File: src/rtl/mdio_pkg.sv
// Shared types and constants for the Clause 22 MDIO management master.
// Frame body after the preamble, MSB first:
//   ST(2) OP(2) PHYAD(5) REGAD(5) TA(2) DATA(16) = 32 bits.
package mdio_pkg;

  // Frame sequencer states.
  typedef enum logic [2:0] {
    S_IDLE,
    S_PRE,
    S_HDR,
    S_TA,
    S_DATA,
    S_IDLE_BIT,
    S_DONE
  } mdio_state_t;

  localparam logic [1:0] MDIO_ST    = 2'b01;
  localparam logic [1:0] MDIO_OP_WR = 2'b01;
  localparam logic [1:0] MDIO_OP_RD = 2'b10;
  localparam logic [1:0] MDIO_TA_WR = 2'b10;

  // Last-bit counter values for the fixed-length frame sections.
  localparam logic [5:0] HDR_LAST  = 6'd13;
  localparam logic [5:0] TA_LAST   = 6'd1;
  localparam logic [5:0] DATA_LAST = 6'd15;

  // One management request as seen on the request port.
  typedef struct packed {
    logic        write;
    logic [4:0]  phy;
    logic [4:0]  reg_addr;
    logic [15:0] wdata;
  } mdio_req_t;

  // Builds the 32-bit post-preamble frame. For reads, the turnaround and
  // data positions hold ones: the pin is released there, and keeping
  // mdio_o high matches the idle level of the line.
  function automatic logic [31:0] build_frame(input mdio_req_t r);
    logic [1:0]  op;
    logic [1:0]  ta;
    logic [15:0] data;
    op   = r.write ? MDIO_OP_WR : MDIO_OP_RD;
    ta   = r.write ? MDIO_TA_WR : 2'b11;
    data = r.write ? r.wdata : 16'hFFFF;
    return {MDIO_ST, op, r.phy, r.reg_addr, ta, data};
  endfunction

endpackage

File: src/rtl/mdio_clk_gen.sv
// MDC generator: a down-counter from CLK_DIV-1 whose terminal count toggles
// mdc. o_rise / o_fall are combinational and high during the cycle whose
// closing clock edge produces the mdc edge, so a consumer's registers update
// on the very edge mdc changes. mdc is held low and the counter at its
// reload value while i_run is low.
module mdio_clk_gen
  import mdio_pkg::*;
#(
  parameter int CLK_DIV = 25
) (
  input  logic i_sys_clk,
  input  logic i_reset,
  input  logic i_run,
  output logic mdc,
  output logic o_rise,
  output logic o_fall
);

  localparam int CW = (CLK_DIV > 2) ? $clog2(CLK_DIV) : 1;
  localparam logic [CW-1:0] RELOAD = CW'(CLK_DIV - 1);

  logic [CW-1:0] cnt_reg;
  logic          mdc_reg;
  logic          tc;

  assign tc     = i_run && (cnt_reg == '0);
  assign o_rise = tc && !mdc_reg;
  assign o_fall = tc && mdc_reg;
  assign mdc    = mdc_reg;

  // Divider: reload and hold while stopped, toggle mdc on terminal count.
  always_ff @(posedge i_sys_clk) begin
    if (i_reset || !i_run) begin
      cnt_reg <= RELOAD;
      mdc_reg <= 1'b0;
    end else if (tc) begin
      cnt_reg <= RELOAD;
      mdc_reg <= ~mdc_reg;
    end else begin
      cnt_reg <= cnt_reg - CW'(1);
    end
  end

endmodule

File: src/rtl/mdio_master.sv
// Clause 22 MDIO management master. Runs one read or write frame per
// accepted request and reports completion with a single-cycle pulse.
// The top level owns the tristate: mdio = mdio_oe ? mdio_o : 1'bz.
// Optional feature macro: MDIO_PREAMBLE_SUPPRESS_EN adds i_req_no_pre,
// which skips the preamble for that request.
module mdio_master
  import mdio_pkg::*;
#(
  parameter int CLK_DIV = 25,
  parameter int PRE_LEN = 32
) (
  input  logic        i_sys_clk,
  input  logic        i_reset,
  input  logic        i_req_valid,
  output logic        o_req_ready,
  input  logic        i_req_write,
  input  logic [4:0]  i_req_phy,
  input  logic [4:0]  i_req_reg,
  input  logic [15:0] i_req_wdata,
`ifdef MDIO_PREAMBLE_SUPPRESS_EN
  input  logic        i_req_no_pre,
`endif
  output logic        o_rsp_valid,
  output logic [15:0] o_rsp_rdata,
  output logic        o_rsp_err,
  output logic        o_busy,
  output logic        mdc,
  output logic        mdio_o,
  output logic        mdio_oe,
  input  logic        mdio_i
);

  localparam logic [5:0] PRE_LAST = 6'(PRE_LEN - 1);

  mdio_state_t state_reg;
  logic [5:0]  bit_cnt_reg;
  logic [31:0] sh_reg;
  logic        write_reg;
  logic        mdio_o_reg;
  logic        mdio_oe_reg;
  logic        rsp_valid_reg;
  logic [15:0] rdata_reg;
  logic        err_reg;
  logic [15:0] rd_sh_reg;
  logic        ta_err_reg;

  logic        run;
  logic        rise;
  logic        fall;
  logic        skip_pre;
  mdio_req_t   req_in;

  assign req_in = '{write: i_req_write, phy: i_req_phy,
                    reg_addr: i_req_reg, wdata: i_req_wdata};

`ifdef MDIO_PREAMBLE_SUPPRESS_EN
  assign skip_pre = (PRE_LEN == 0) || i_req_no_pre;
`else
  assign skip_pre = (PRE_LEN == 0);
`endif

  // The divider runs for the whole frame and is parked in IDLE.
  assign run = (state_reg != S_IDLE);

  mdio_clk_gen #(
    .CLK_DIV (CLK_DIV)
  ) u_clk_gen (
    .i_sys_clk (i_sys_clk),
    .i_reset   (i_reset),
    .i_run     (run),
    .mdc       (mdc),
    .o_rise    (rise),
    .o_fall    (fall)
  );

  assign o_req_ready = (state_reg == S_IDLE);
  assign o_busy      = (state_reg != S_IDLE);
  assign o_rsp_valid = rsp_valid_reg;
  assign o_rsp_rdata = rdata_reg;
  assign o_rsp_err   = err_reg;
  assign mdio_o      = mdio_o_reg;
  assign mdio_oe     = mdio_oe_reg;

  // Frame sequencer: new bits are presented on the edge mdc falls (or the
  // edge after accept for bit 0); read bits are sampled on the edge mdc rises.
  always_ff @(posedge i_sys_clk) begin
    if (i_reset) begin
      state_reg     <= S_IDLE;
      bit_cnt_reg   <= '0;
      sh_reg        <= '0;
      write_reg     <= 1'b0;
      mdio_o_reg    <= 1'b1;
      mdio_oe_reg   <= 1'b0;
      rsp_valid_reg <= 1'b0;
      rdata_reg     <= '0;
      err_reg       <= 1'b0;
      rd_sh_reg     <= '0;
      ta_err_reg    <= 1'b0;
    end else begin
      rsp_valid_reg <= 1'b0;
      case (state_reg)
        S_IDLE: begin
          mdio_o_reg  <= 1'b1;
          mdio_oe_reg <= 1'b0;
          if (i_req_valid) begin
            write_reg   <= i_req_write;
            sh_reg      <= build_frame(req_in);
            rd_sh_reg   <= '0;
            ta_err_reg  <= 1'b0;
            mdio_oe_reg <= 1'b1;
            if (skip_pre) begin
              state_reg   <= S_HDR;
              bit_cnt_reg <= HDR_LAST;
              mdio_o_reg  <= MDIO_ST[1];
            end else begin
              state_reg   <= S_PRE;
              bit_cnt_reg <= PRE_LAST;
              mdio_o_reg  <= 1'b1;
            end
          end
        end

        S_PRE: begin
          if (fall) begin
            if (bit_cnt_reg == '0) begin
              state_reg   <= S_HDR;
              bit_cnt_reg <= HDR_LAST;
              mdio_o_reg  <= sh_reg[31];
            end else begin
              bit_cnt_reg <= bit_cnt_reg - 6'd1;
            end
          end
        end

        S_HDR: begin
          if (fall) begin
            sh_reg     <= {sh_reg[30:0], 1'b1};
            mdio_o_reg <= sh_reg[30];
            if (bit_cnt_reg == '0) begin
              // Reads release the pin for both turnaround bits.
              state_reg   <= S_TA;
              bit_cnt_reg <= TA_LAST;
              mdio_oe_reg <= write_reg;
            end else begin
              bit_cnt_reg <= bit_cnt_reg - 6'd1;
            end
          end
        end

        S_TA: begin
          // A present PHY pulls the second turnaround bit low.
          if (rise && (bit_cnt_reg == '0) && !write_reg) begin
            ta_err_reg <= mdio_i;
          end
          if (fall) begin
            sh_reg     <= {sh_reg[30:0], 1'b1};
            mdio_o_reg <= sh_reg[30];
            if (bit_cnt_reg == '0) begin
              state_reg   <= S_DATA;
              bit_cnt_reg <= DATA_LAST;
            end else begin
              bit_cnt_reg <= bit_cnt_reg - 6'd1;
            end
          end
        end

        S_DATA: begin
          if (rise && !write_reg) begin
            rd_sh_reg <= {rd_sh_reg[14:0], mdio_i};
          end
          if (fall) begin
            if (bit_cnt_reg == '0) begin
              state_reg   <= S_IDLE_BIT;
              bit_cnt_reg <= '0;
              mdio_oe_reg <= 1'b0;
              mdio_o_reg  <= 1'b1;
            end else begin
              sh_reg      <= {sh_reg[30:0], 1'b1};
              mdio_o_reg  <= sh_reg[30];
              bit_cnt_reg <= bit_cnt_reg - 6'd1;
            end
          end
        end

        S_IDLE_BIT: begin
          if (fall) begin
            state_reg     <= S_DONE;
            rsp_valid_reg <= 1'b1;
            rdata_reg     <= write_reg ? 16'h0000 : rd_sh_reg;
            err_reg       <= write_reg ? 1'b0 : ta_err_reg;
          end
        end

        S_DONE: begin
          state_reg <= S_IDLE;
        end

        default: begin
          state_reg <= S_IDLE;
        end
      endcase
    end
  end

endmodule

File: config.mk
export PLATFORM = asap7
export DESIGN_NAME = mdio_master
export DESIGN_NICKNAME = d
export VERILOG_FILES = /design/src/rtl/mdio_pkg.sv /design/src/rtl/mdio_clk_gen.sv /design/src/rtl/mdio_master.sv
export SDC_FILE = /design/constraint.sdc
export NUM_CORES = 1
export LEC_CHECK = 0
export BUFFER_PORTS_ARGS = -buffer_cell BUFx2_ASAP7_75t_R
export CORE_MARGIN = 1
export CORE_UTILIZATION = 40
export CORNER = BC
export CTS_BUF_LIST = BUFx16f_ASAP7_75t_R
export DETAILED_ROUTE_END_ITERATION = 10
export PLACE_DENSITY = 0.74
export SYNTH_ARGS = -nofsm -noshare
export SYNTH_HDL_FRONTEND = slang
export SYNTH_HIERARCHICAL = 1
export SYNTH_MINIMUM_KEEP_SIZE = 0
export SYNTH_SLANG_ARGS = --single-unit
File: constraint.sdc
# times in ps, capacitances in fF
create_clock -name i_sys_clk -period 242 [get_ports i_sys_clk]
set_input_delay 24.2 -clock i_sys_clk [delete_from_list [all_inputs] [get_ports i_sys_clk]]
set_output_delay 24.2 -clock i_sys_clk [all_outputs]
set_load 3 [all_outputs]
==> results of run 1 <==
[worst reg2reg max path, delay by kind of cell (launching register included)]
kind / cells / stage delay (ps)
buf+inv: 1 / 21
simple gates: 5 / 135
compound gates: 1 / 25
flops: 1 / 42
[metrics by stage]
stage / hold slack [ps] / TNS (ps) / utilization / cell area (sq um) / cells
4_1_cts: 9.140 / 0 / 0.4715 / 71.15 / 606
5_1_grt: 11.01 / 0 / 0.4716 / 71.17 / 606
2_1_floorplan: 34.31 / -17.85 / - / 62.43 / 459
6_report: 12.55 / 0 / 0.4716 / 71.17 / 606
3_5_place_dp: 35.48 / 0 / 0.4481 / 67.62 / 591
3_3_place_gp: 35.21 / 0 / 0.4481 / 67.62 / 591
[worst min path at each step]
stage	start	to	slack, ps	cells past startpoint
floorplan	rd_sh_reg[15]	o_rsp_rdata[15]	34	1
global route	i_req_write	write_reg	11	2
CTS	i_reset	sh_reg[29]	9	3
global placement	o_rsp_rdata[9]	o_rsp_rdata[9]	35	1
finish	i_reset	sh_reg[29]	13	3
detailed placement	o_rsp_rdata[14]	o_rsp_rdata[14]	35	1
[placed cells by master, fill, tap and decap left out, types with 2 or more instances in the layout]
cell / synthesis / routed
AND2x2: 9 / 8
AND2x4: 2 / 3
AND3x1: 15 / 15
AND4x2: 3 / 3
AO21x1: 13 / 12
AO21x2: 1 / 2
AO32x1: 2 / 2
AOI211x1: 14 / 14
AOI21x1: 26 / 26
BUFx16f: 0 / 10
BUFx2: 17 / 53
BUFx3: 2 / 15
BUFx6f: 7 / 4
DFFHQNx1: 85 / 85
INVx1: 50 / 50
INVx2: 0 / 4
NAND2x1: 38 / 36
NAND2x2: 5 / 7
NAND3x1: 2 / 2
NOR2x1: 8 / 8
OA211x2: 34 / 34
OA21x2: 19 / 19
OAI21x1: 4 / 4
OAI22x1: 17 / 17
OR2x2: 19 / 19
OR3x1: 37 / 37
OR3x4: 3 / 3
OR4x1: 7 / 7
XNOR2x2: 2 / 2
XOR2x2: 2 / 2
[layout make-up]
class | count | area share
multi-input cells | 293 | 0.4522
flip-flops and latches | 85 | 0.3483
clock inverters | 5 | 0.004098
repair buffers | 73 | 0.08257
clock buffers | 10 | 0.04507
inverters | 50 | 0.03094
well taps | 90 | 0.03688
[report_power, final]
group	total [W]	leakage (nW)	switching, W	internal (W)
clock	0.000597	3.42	0.000217	0.000381
sequential	0.000623	13.7	0.0000305	0.000593
combinational	0.000332	27.2	0.000173	0.000159
[what timing repair did]
action	4_1_cts	5_1_grt
gates cloned	0	0
endpoints found under the setup margin	1	1
gates resized for setup	1	1
hold buffers	0	0
setup buffers	0	0
[routing by layer]
| metal | up-vias | track usage |
|---|---|---|
| M1 | 1700 | - |
| M2 | 2259 | 0.1381 |
| M3 | 178 | 0.1339 |
| M4 | 33 | 0.02622 |
| M5 | 0 | 0.01690 |
| M6 | 0 | 0 |
| M7 | - | 0 |
[kinds of logic after synthesis]
kind of cell / Yosys count / synth area share
AO/OA/AOI/OAI: 135 / 0.2689
adder cells (fa/ha/maj): 1 / 0.002115
buffers and inverters: 81 / 0.08484
flip-flops: 85 / 0.3995
AND/OR/NAND/NOR: 152 / 0.2315
XOR/XNOR: 5 / 0.01316
==> flow_metrics.py, run 1 <==
metrics = {
    "power_and_ir_drop": {
        "leakagePower_nw": 44.38,
        "ir_drop_v": 0.007289,
        "p_total_w": 0.001552,
        "p_per_area_mw_per_mm2": 21820,
    },
    "floorplan": {
        "die_h_um": 14.45,
        "core_sq_um": 150.9,
        "die_area_sq_um": 208.9,
        "initial_utilization": 0.4111,
        "io_pins": 54,
        "rows": 45,
        "fp.dieW_um": 14.45,
    },
    "detailed_routing": {
        "wl_m4_um": 96,
        "vias": 4170,
        "wl_per_cell_um": 1.771,
        "antenna_left": 0,
        "wl_m3_um": 541,
        "route.layer.m2.wl_um": 414,
        "drt_wl_total_um": 1073,
        "drc_errors": 0,
        "firstDrtPassIters": 3,
        "drt_iter0_markers": 123,
        "top_layer": "M5",
        "viasPerCell": 6.881,
    },
    "worst_setup_path": {
        "critical_path.slowest_cell": "DFFHQNx1",
        "crit_buf_inv": 1,
        "cp_common_cell": "AND3x1",
        "worstSetupStartpoint": "u_clk_gen/cnt_reg[3]",
        "path_delay_family": "simple AND/OR/NAND/NOR gates",
        "crit_required_ps": 265,
        "slowest_delay_ps": 42,
        "r2r.worst_path.cells": 7,
        "r2r-start": "u_clk_gen/cnt_reg[3]",
        "rrSetupSlack_ps": 5,
        "cp_max_fo": 17,
        "cp.depth": 7,
        "worstPathCellList": "AND5x1 > AND3x1 > BUFx3 > AND3x1 > AND2x2 > NAND2x2 > OAI22x1",
        "worstSetupPathType": "reg2reg",
        "start_kind": "flop",
        "r2r-end": "o_rsp_rdata[10]",
        "endpoint_kind": "flop",
        "crit_arrival_ps": 260,
        "critPathCapture": "o_rsp_rdata[10]",
    },
    "timing": {
        "drv_slew": 0,
        "slew_headroom": 0.7330,
        "finalCritPeriodShare": 0.9777,
        "period_minus_slack_ps": 236.6,
        "setup_viol": 0,
        "hold_viol": 0,
        "clock_skew_ps": 2.751,
        "tightest_slew_ps": 85.43,
        "setup_slack_ps": 5.403,
        "clock.fmax_mhz": 4227,
        "rsz0062_at_grt": "no",
    },
    "clocking": {
        "path_clk_slew_ps": 8,
        "h-tree-depth": 3,
        "clock_latency_ps": 37,
        "cts_root_buf": "BUFx16f",
        "tritoncts": "done",
        "cts_made_buffers": 9,
        "cts_num_sinks": 85,
        "clockBufferDepth": 2,
    },
    "final_layout": {
        "drive_gt1_frac": 0.3760,
        "fin_nets": 543,
        "multi_input_area_sq_um": 32.18,
        "area_delta_synth_final_pct": 14.71,
        "fillers": 726,
        "largest_reg_flops": 32,
        "diodes": 0,
        "regArea_sq_um": 24.79,
    },
    "outcome": {
        "outcome": "complete, no violations",
    },
    "logic_synthesis": {
        "synth_top_area_frac": 0.3995,
        "ys_top_cells_by_area": "DFFHQNx1, OA211x2, NAND2x1",
        "synth_nets": 490,
        "yosys_warnings": 33,
        "ys_types": 41,
        "ys_seq_area_frac": 0.3995,
        "yosysTopAreaCell": "DFFHQNx1",
        "async_reset_ff_frac": 0,
        "synth_most_common_cell": "DFFHQNx1",
        "avgSynthCellArea_sq_um": 0.1352,
        "synth_seq_cells": 85,
        "synth_area_sq_um": 62.04,
        "synth-main-ff-cell": "DFFHQNx1",
        "ys_top_cells_by_count": "DFFHQNx1, INVx1, NAND2x1",
        "synth_cells": 459,
    },
    "min_path": {
        "min_path_type": "in2reg",
    },
    "flow_run": {
        "cap_violations": 0,
    },
    "grt": {
        "grt_pass1_wl_um": 1809,
        "grt_max_degree": 32,
        "grt_pass1_vias": 3998,
        "grt.total_usage": 0.06482,
        "overflow": 0,
    },
    "placement": {
        "place.gp.congestion": 0.5509,
        "io_buffers": 53,
        "pre_cts_ws_ps": 11.95,
        "hpwl_um": 768,
    },
}
No activity file was read; power rests on OpenSTA's default activity.
==> inputs of run 2 (changes only) <==
==> constraint.sdc (replaced) <==
# times in ps, capacitances in fF
create_clock -name i_sys_clk -period 242 [get_ports i_sys_clk]
set_input_delay 48.4 -clock i_sys_clk [delete_from_list [all_inputs] [get_ports i_sys_clk]]
set_output_delay 48.4 -clock i_sys_clk [all_outputs]
set_load 3 [all_outputs]
==> run 2 against run 1 <==
Effect of this change:
- clock power down 7.2%
- total power down 2.2%
- fmax up 0.74%
- register-to-register slack better by 2 ps
- highest routed layer unchanged
- die area unchanged
- non-clock buffer count up 1
- core utilization about the same
- worst setup slack better by 1.7 ps
- hold slack better by 18 ps
- combinational power up 3%
- global-route usage about the same
- sequential power about the same
==> flow_metrics.py, run 2 (synthesis gave the netlist of run 1 again) <==
metrics = {
    "final_layout": {
        "regArea_sq_um": 24.79,
        "area_delta_synth_final_pct": 14.83,
        "largest_reg_flops": 32,
        "fin_nets": 544,
        "diodes": 0,
        "stdcell_count": 606,
        "mostFrequentLayoutCells": "DFFHQNx1, INVx1, BUFx2",
        "mostFrequentLayoutCell": "DFFHQNx1",
        "fillers": 698,
        "multi_input_area_sq_um": 32.18,
        "drive_gt1_frac": 0.3721,
    },
    "floorplan": {
        "initial_utilization": 0.4111,
        "die_area_sq_um": 208.9,
        "fp.dieW_um": 14.45,
        "core_sq_um": 150.9,
        "rows": 45,
        "io_pins": 54,
        "die_h_um": 14.45,
    },
    "clocking": {
        "path_clk_slew_ps": 10,
        "tritoncts": "done",
        "cts_num_sinks": 85,
        "h-tree-depth": 3,
        "clockBufferDepth": 2,
        "clock_latency_ps": 37,
        "cts_root_buf": "BUFx16f",
        "cts_made_buffers": 9,
    },
    "detailed_routing": {
        "firstDrtPassIters": 4,
        "antenna_left": 0,
        "viasPerCell": 6.871,
        "drt_wl_total_um": 1082,
        "drt_iter0_markers": 83,
        "wl_m4_um": 87,
        "route.layer.m2.wl_um": 427,
        "wl_m3_um": 541,
        "wl_per_cell_um": 1.785,
        "vias": 4164,
        "drc_errors": 0,
    },
    "power_and_ir_drop": {
        "ir_drop_v": 0.008117,
        "p_per_area_mw_per_mm2": 21310,
        "leakagePower_nw": 44.63,
    },
    "placement": {
        "io_buffers": 53,
        "dp.cells": 591,
        "place.gp.congestion": 0.5835,
        "hpwl_um": 771.7,
        "pre_cts_ws_ps": 13.81,
    },
    "worst_setup_path": {
        "cp_max_fo": 17,
        "start_kind": "flop",
        "crit_arrival_ps": 258,
        "crit_required_ps": 265,
        "r2r-start": "u_clk_gen/cnt_reg[3]",
        "endpoint_kind": "flop",
        "rrSetupSlack_ps": 7,
        "worstSetupStartpoint": "u_clk_gen/cnt_reg[3]",
        "worstSetupPathType": "reg2reg",
    },
    "outcome": {
        "outcome": "complete, no violations",
    },
    "grt": {
        "overflow": 0,
        "grt.total_usage": 0.06519,
        "grt_pass1_wl_um": 1816,
        "grt_max_degree": 26,
        "grt_pass1_vias": 3953,
    },
    "timing": {
        "period_minus_slack_ps": 234.9,
        "slew_headroom": 0.7483,
        "drv_slew": 0,
        "hold_viol": 0,
        "tightest_slew_ps": 80.56,
        "finalCritPeriodShare": 0.9705,
        "rsz0062_at_grt": "no",
        "setup_viol": 0,
        "setup_slack_ps": 7.145,
        "clock.fmax_mhz": 4258,
        "clock_skew_ps": 2.979,
    },
    "min_path": {
        "min_path_type": "in2reg",
        "min_from": "i_reset",
    },
    "flow_run": {
        "cap_violations": 0,
    },
}
## run 2: what timing repair did
action,in CTS,in global routing
pin swaps,0,1
setup buffers,0,1
endpoints found under the setup margin,1,1
gates resized for setup,4,4
hold endpoints to repair,0,0
hold buffers,0,0
## run 2: path summary, 6_finish.rpt
kind	endpoint	cells past startpoint
max	o_rsp_rdata[13]	7
min reg2reg	o_rsp_rdata[15]	1
max reg2reg	o_rsp_rdata[13]	7
min	sh_reg[19]	2
## run 2: critical path: stages (launching register included)
cell	delay, ps
DFFHQNx1	41
AND5x1	34
AND3x1	33
BUFx3	22
AND3x1	20
AND2x2	19
NAND2x2	24
OAI22x1	18
## run 2: area by class of cell
cell class              count  area share
clock inverters             5    0.003889
flip-flops and latches     85      0.3479
well taps                  90     0.03684
multi-input cells         293      0.4517
clock buffers               9     0.04052
repair buffers             74     0.08801
inverters                  50     0.03111
## run 2: stage by stage
stage	total power [W]	area (sq um)	hold WS (ps)	setup TNS (ps)	util
after floorplan	0.0009327	62.43	34.31	-17.85	-
after global placement	0.0009605	67.62	35.23	0	0.4481
after detailed placement	0.0009644	67.62	35.67	0	0.4481
after global routing	0.001556	71.24	32.39	0	0.4721
after CTS	0.001519	70.98	30.68	0	0.4703
final	0.001518	71.24	30.94	0	0.4721
## run 2: power by group
| group | switching, W | total [W] | leakage [nW] | internal, W |
|---|---|---|---|---|
| logic | 0.000175 | 0.000341 | 27.8 | 0.000166 |
| registers | 0.0000301 | 0.000623 | 13.7 | 0.000593 |
| clock network | 0.000210 | 0.000554 | 3.08 | 0.000344 |
| total | 0.000415 | 0.00152 | 44.6 | 0.00110 |
## run 2: layer usage
metal | part of all wire | up-vias | global-route usage
M7 | 0 | - | 0
M6 | 0 | 0 | 0
M5 | 0.023 | 0 | 0.01709
M4 | 0.080 | 31 | 0.02622
M3 | 0.50 | 196 | 0.1321
M2 | 0.39 | 2236 | 0.1418
M1 | - | 1701 | -
==> inputs of run 3 (changes only) <==
--- a/config.mk
+++ b/config.mk
@@ -5,6 +5,7 @@
 export SDC_FILE = /design/constraint.sdc
 export NUM_CORES = 1
 export LEC_CHECK = 0
+export ABC_AREA = 1
 export BUFFER_PORTS_ARGS = -buffer_cell BUFx2_ASAP7_75t_R
 export CORE_MARGIN = 1
 export CORE_UTILIZATION = 40
==> run 3 against run 2 <==
Effect of this change:
- sequential cell count stayed put
- critical path depth is 2 lower
- total power is 94% higher
- register-to-register slack better by 2 ps
- die area is 17% higher
- worst setup slack worse by 0.087 ps
- final area is 18% higher
- first-iteration DRC count is 43% higher
- via count is 16% higher
==> flow_metrics.py, run 3 <==
metrics = {
    "logic_synthesis": {
        "synth_seq_cells": 85,
        "yosys_warnings": 33,
        "synth_cells": 590,
        "ys_types": 33,
        "synth_area_sq_um": 74.17,
        "avgSynthCellArea_sq_um": 0.1257,
        "synth-main-ff-cell": "DFFHQNx1",
        "yosysTopAreaCell": "DFFHQNx1",
        "ys_top_cells_by_count": "DFFHQNx1, AOI21x1, AO21x1",
        "synth_most_common_cell": "DFFHQNx1",
        "synth_top_area_frac": 0.3342,
        "synth_nets": 621,
        "ys_top_cells_by_area": "DFFHQNx1, AOI21x1, AO21x1",
        "ys_seq_area_frac": 0.3342,
        "async_reset_ff_frac": 0,
    },
    "worst_setup_path": {
        "crit_arrival_ps": 187,
        "path_delay_family": "buffers and inverters",
        "crit_required_ps": 194,
        "cp_max_fo": 26,
        "critical_path.slowest_cell": "DFFHQNx1",
        "worstSetupPathType": "reg2out",
        "slowest_delay_ps": 41,
        "crit_buf_inv": 3,
        "endpoint_kind": "primary output",
        "rrSetupSlack_ps": 9,
        "start_kind": "flop",
        "worstPathCellList": "BUFx4f > NAND2x2 > NOR2x1 > BUFx10 > BUFx2",
    },
    "placement": {
        "io_buffers": 53,
        "place.gp.congestion": 0.5576,
        "hpwl_um": 899.1,
        "pre_cts_ws_ps": 13.51,
    },
    "detailed_routing": {
        "wl_per_cell_um": 1.691,
        "drt_iter0_markers": 119,
        "antenna_left": 0,
        "firstDrtPassIters": 3,
        "drt_wl_total_um": 1260,
        "drc_errors": 0,
        "vias": 4825,
        "viasPerCell": 6.477,
    },
    "grt": {
        "grt.total_usage": 0.06505,
        "grt_pass1_wl_um": 2114,
        "overflow": 0,
        "grt_pass1_vias": 4732,
        "grt_max_degree": 60,
    },
    "floorplan": {
        "core_sq_um": 183.0,
        "fp.dieW_um": 15.62,
        "die_area_sq_um": 243.9,
        "die_h_um": 15.62,
        "io_pins": 54,
        "initial_utilization": 0.4053,
        "rows": 50,
    },
    "timing": {
        "setup_viol": 0,
        "slew_headroom": 0.5963,
        "clock_skew_ps": 2.988,
        "period_minus_slack_ps": 234.9,
        "setup_slack_ps": 7.058,
        "hold_viol": 0,
        "rsz0062_at_grt": "no",
        "clock.fmax_mhz": 4256,
        "finalCritPeriodShare": 0.9708,
        "tightest_slew_ps": 129.2,
        "setup_tns_ps": 0,
        "drv_slew": 0,
    },
    "min_path": {
        "min_path_type": "in2reg",
    },
    "clocking": {
        "tritoncts": "done",
        "path_clk_slew_ps": 9,
        "clockBufferDepth": 2,
        "cts_root_buf": "BUFx16f",
        "cts_made_buffers": 9,
        "ctsHoldBuffers": 0,
        "clock_latency_ps": 38,
        "h-tree-depth": 3,
        "cts_num_sinks": 85,
    },
    "power_and_ir_drop": {
        "p_total_w": 0.002943,
        "leakagePower_nw": 50.82,
        "ir_drop_v": 0.008755,
        "p_per_area_mw_per_mm2": 35090,
    },
    "final_layout": {
        "diodes": 0,
        "largest_reg_flops": 32,
        "drive_gt1_frac": 0.2264,
        "mostFrequentLayoutCell": "DFFHQNx1",
        "fin_nets": 671,
        "area_delta_synth_final_pct": 13.09,
        "mostFrequentLayoutCells": "DFFHQNx1, AOI21x1, AO21x1",
    },
    "flow_run": {
        "cap_violations": 0,
    },
    "outcome": {
        "outcome": "complete, no violations",
    },
}
[run 3: per-stage QoR]
stage | instance area (sq um) | utilization | instances | hold WS, ps
CTS | 83.41 | 0.4559 | 740 | 34.31
detailed placement | 79.58 | 0.4349 | 723 | 40.49
global route | 83.88 | 0.4584 | 745 | 33.94
global placement | 79.58 | 0.4349 | 723 | 38.73
floorplan | 74.17 | - | 590 | 37.04
finish | 83.88 | 0.4584 | 745 | 36.50
[run 3: worst paths after layout]
check	startpoint	endpoint	depth (start not counted)
max	state_reg[0]	o_req_ready	5
min	i_req_write	write_reg	2
max reg2reg	u_clk_gen/cnt_reg[0]	sh_reg[13]	9
min reg2reg	bit_cnt_reg[5]	bit_cnt_reg[5]	1
[run 3: repair_timing]
item,CTS,global route
cloned,0,0
pin swaps,0,2
setup buffers,1,5
gates resized for setup,2,1
setup endpoints to repair,1,14
[run 3: cells by family after synthesis]
kind of cell    Yosys count  synth area share
compound gates          205            0.2957
fa+ha+maj                 1          0.001769
flops                    85            0.3342
buf+inv                 117           0.09632
simple gates            180            0.2677
xor+xnor                  2          0.004325
[run 3: worst register-to-register path, delay by kind of cell, from the launching register on]
| kind | cells | stage delay (ps) |
|---|---|---|
| and+or+nand+nor | 5 | 78 |
| buffers and inverters | 1 | 22 |
| AOI/OAI and AO/OA | 3 | 74 |
| DFF | 1 | 45 |
[run 3: area by class of cell]
cell class / instances / area (sq um)
repair buffers: 80 / 6.780
inverters: 76 / 3.470
fillers: 887 / 99.10
clock inverters: 6 / 0.4228
clock buffers: 10 / 3.208
well taps: 100 / 2.916
flip-flops and latches: 85 / 24.79
multi-input cells: 388 / 42.30
[run 3: layer usage]
| layer | routed length (um) | GRT usage | vias to the layer above |
|---|---|---|---|
| M4 | 98 | 0.02657 | 29 |
| M7 | 0 | 0 | - |
| M6 | 0 | 0 | 0 |
| M3 | 608 | 0.1292 | 168 |
| M1 | - | - | 2034 |
| M5 | 32 | 0.01774 | 0 |
| M2 | 521 | 0.1436 | 2594 |
[run 3: where the power goes]
| group | total, W | switching [W] | internal, W |
|---|---|---|---|
| Combinational | 0.00145 | 0.000874 | 0.000579 |
| Clock | 0.000618 | 0.000233 | 0.000385 |
| Sequential | 0.000871 | 0.0000977 | 0.000774 |
| Total | 0.00294 | 0.00120 | 0.00174 |
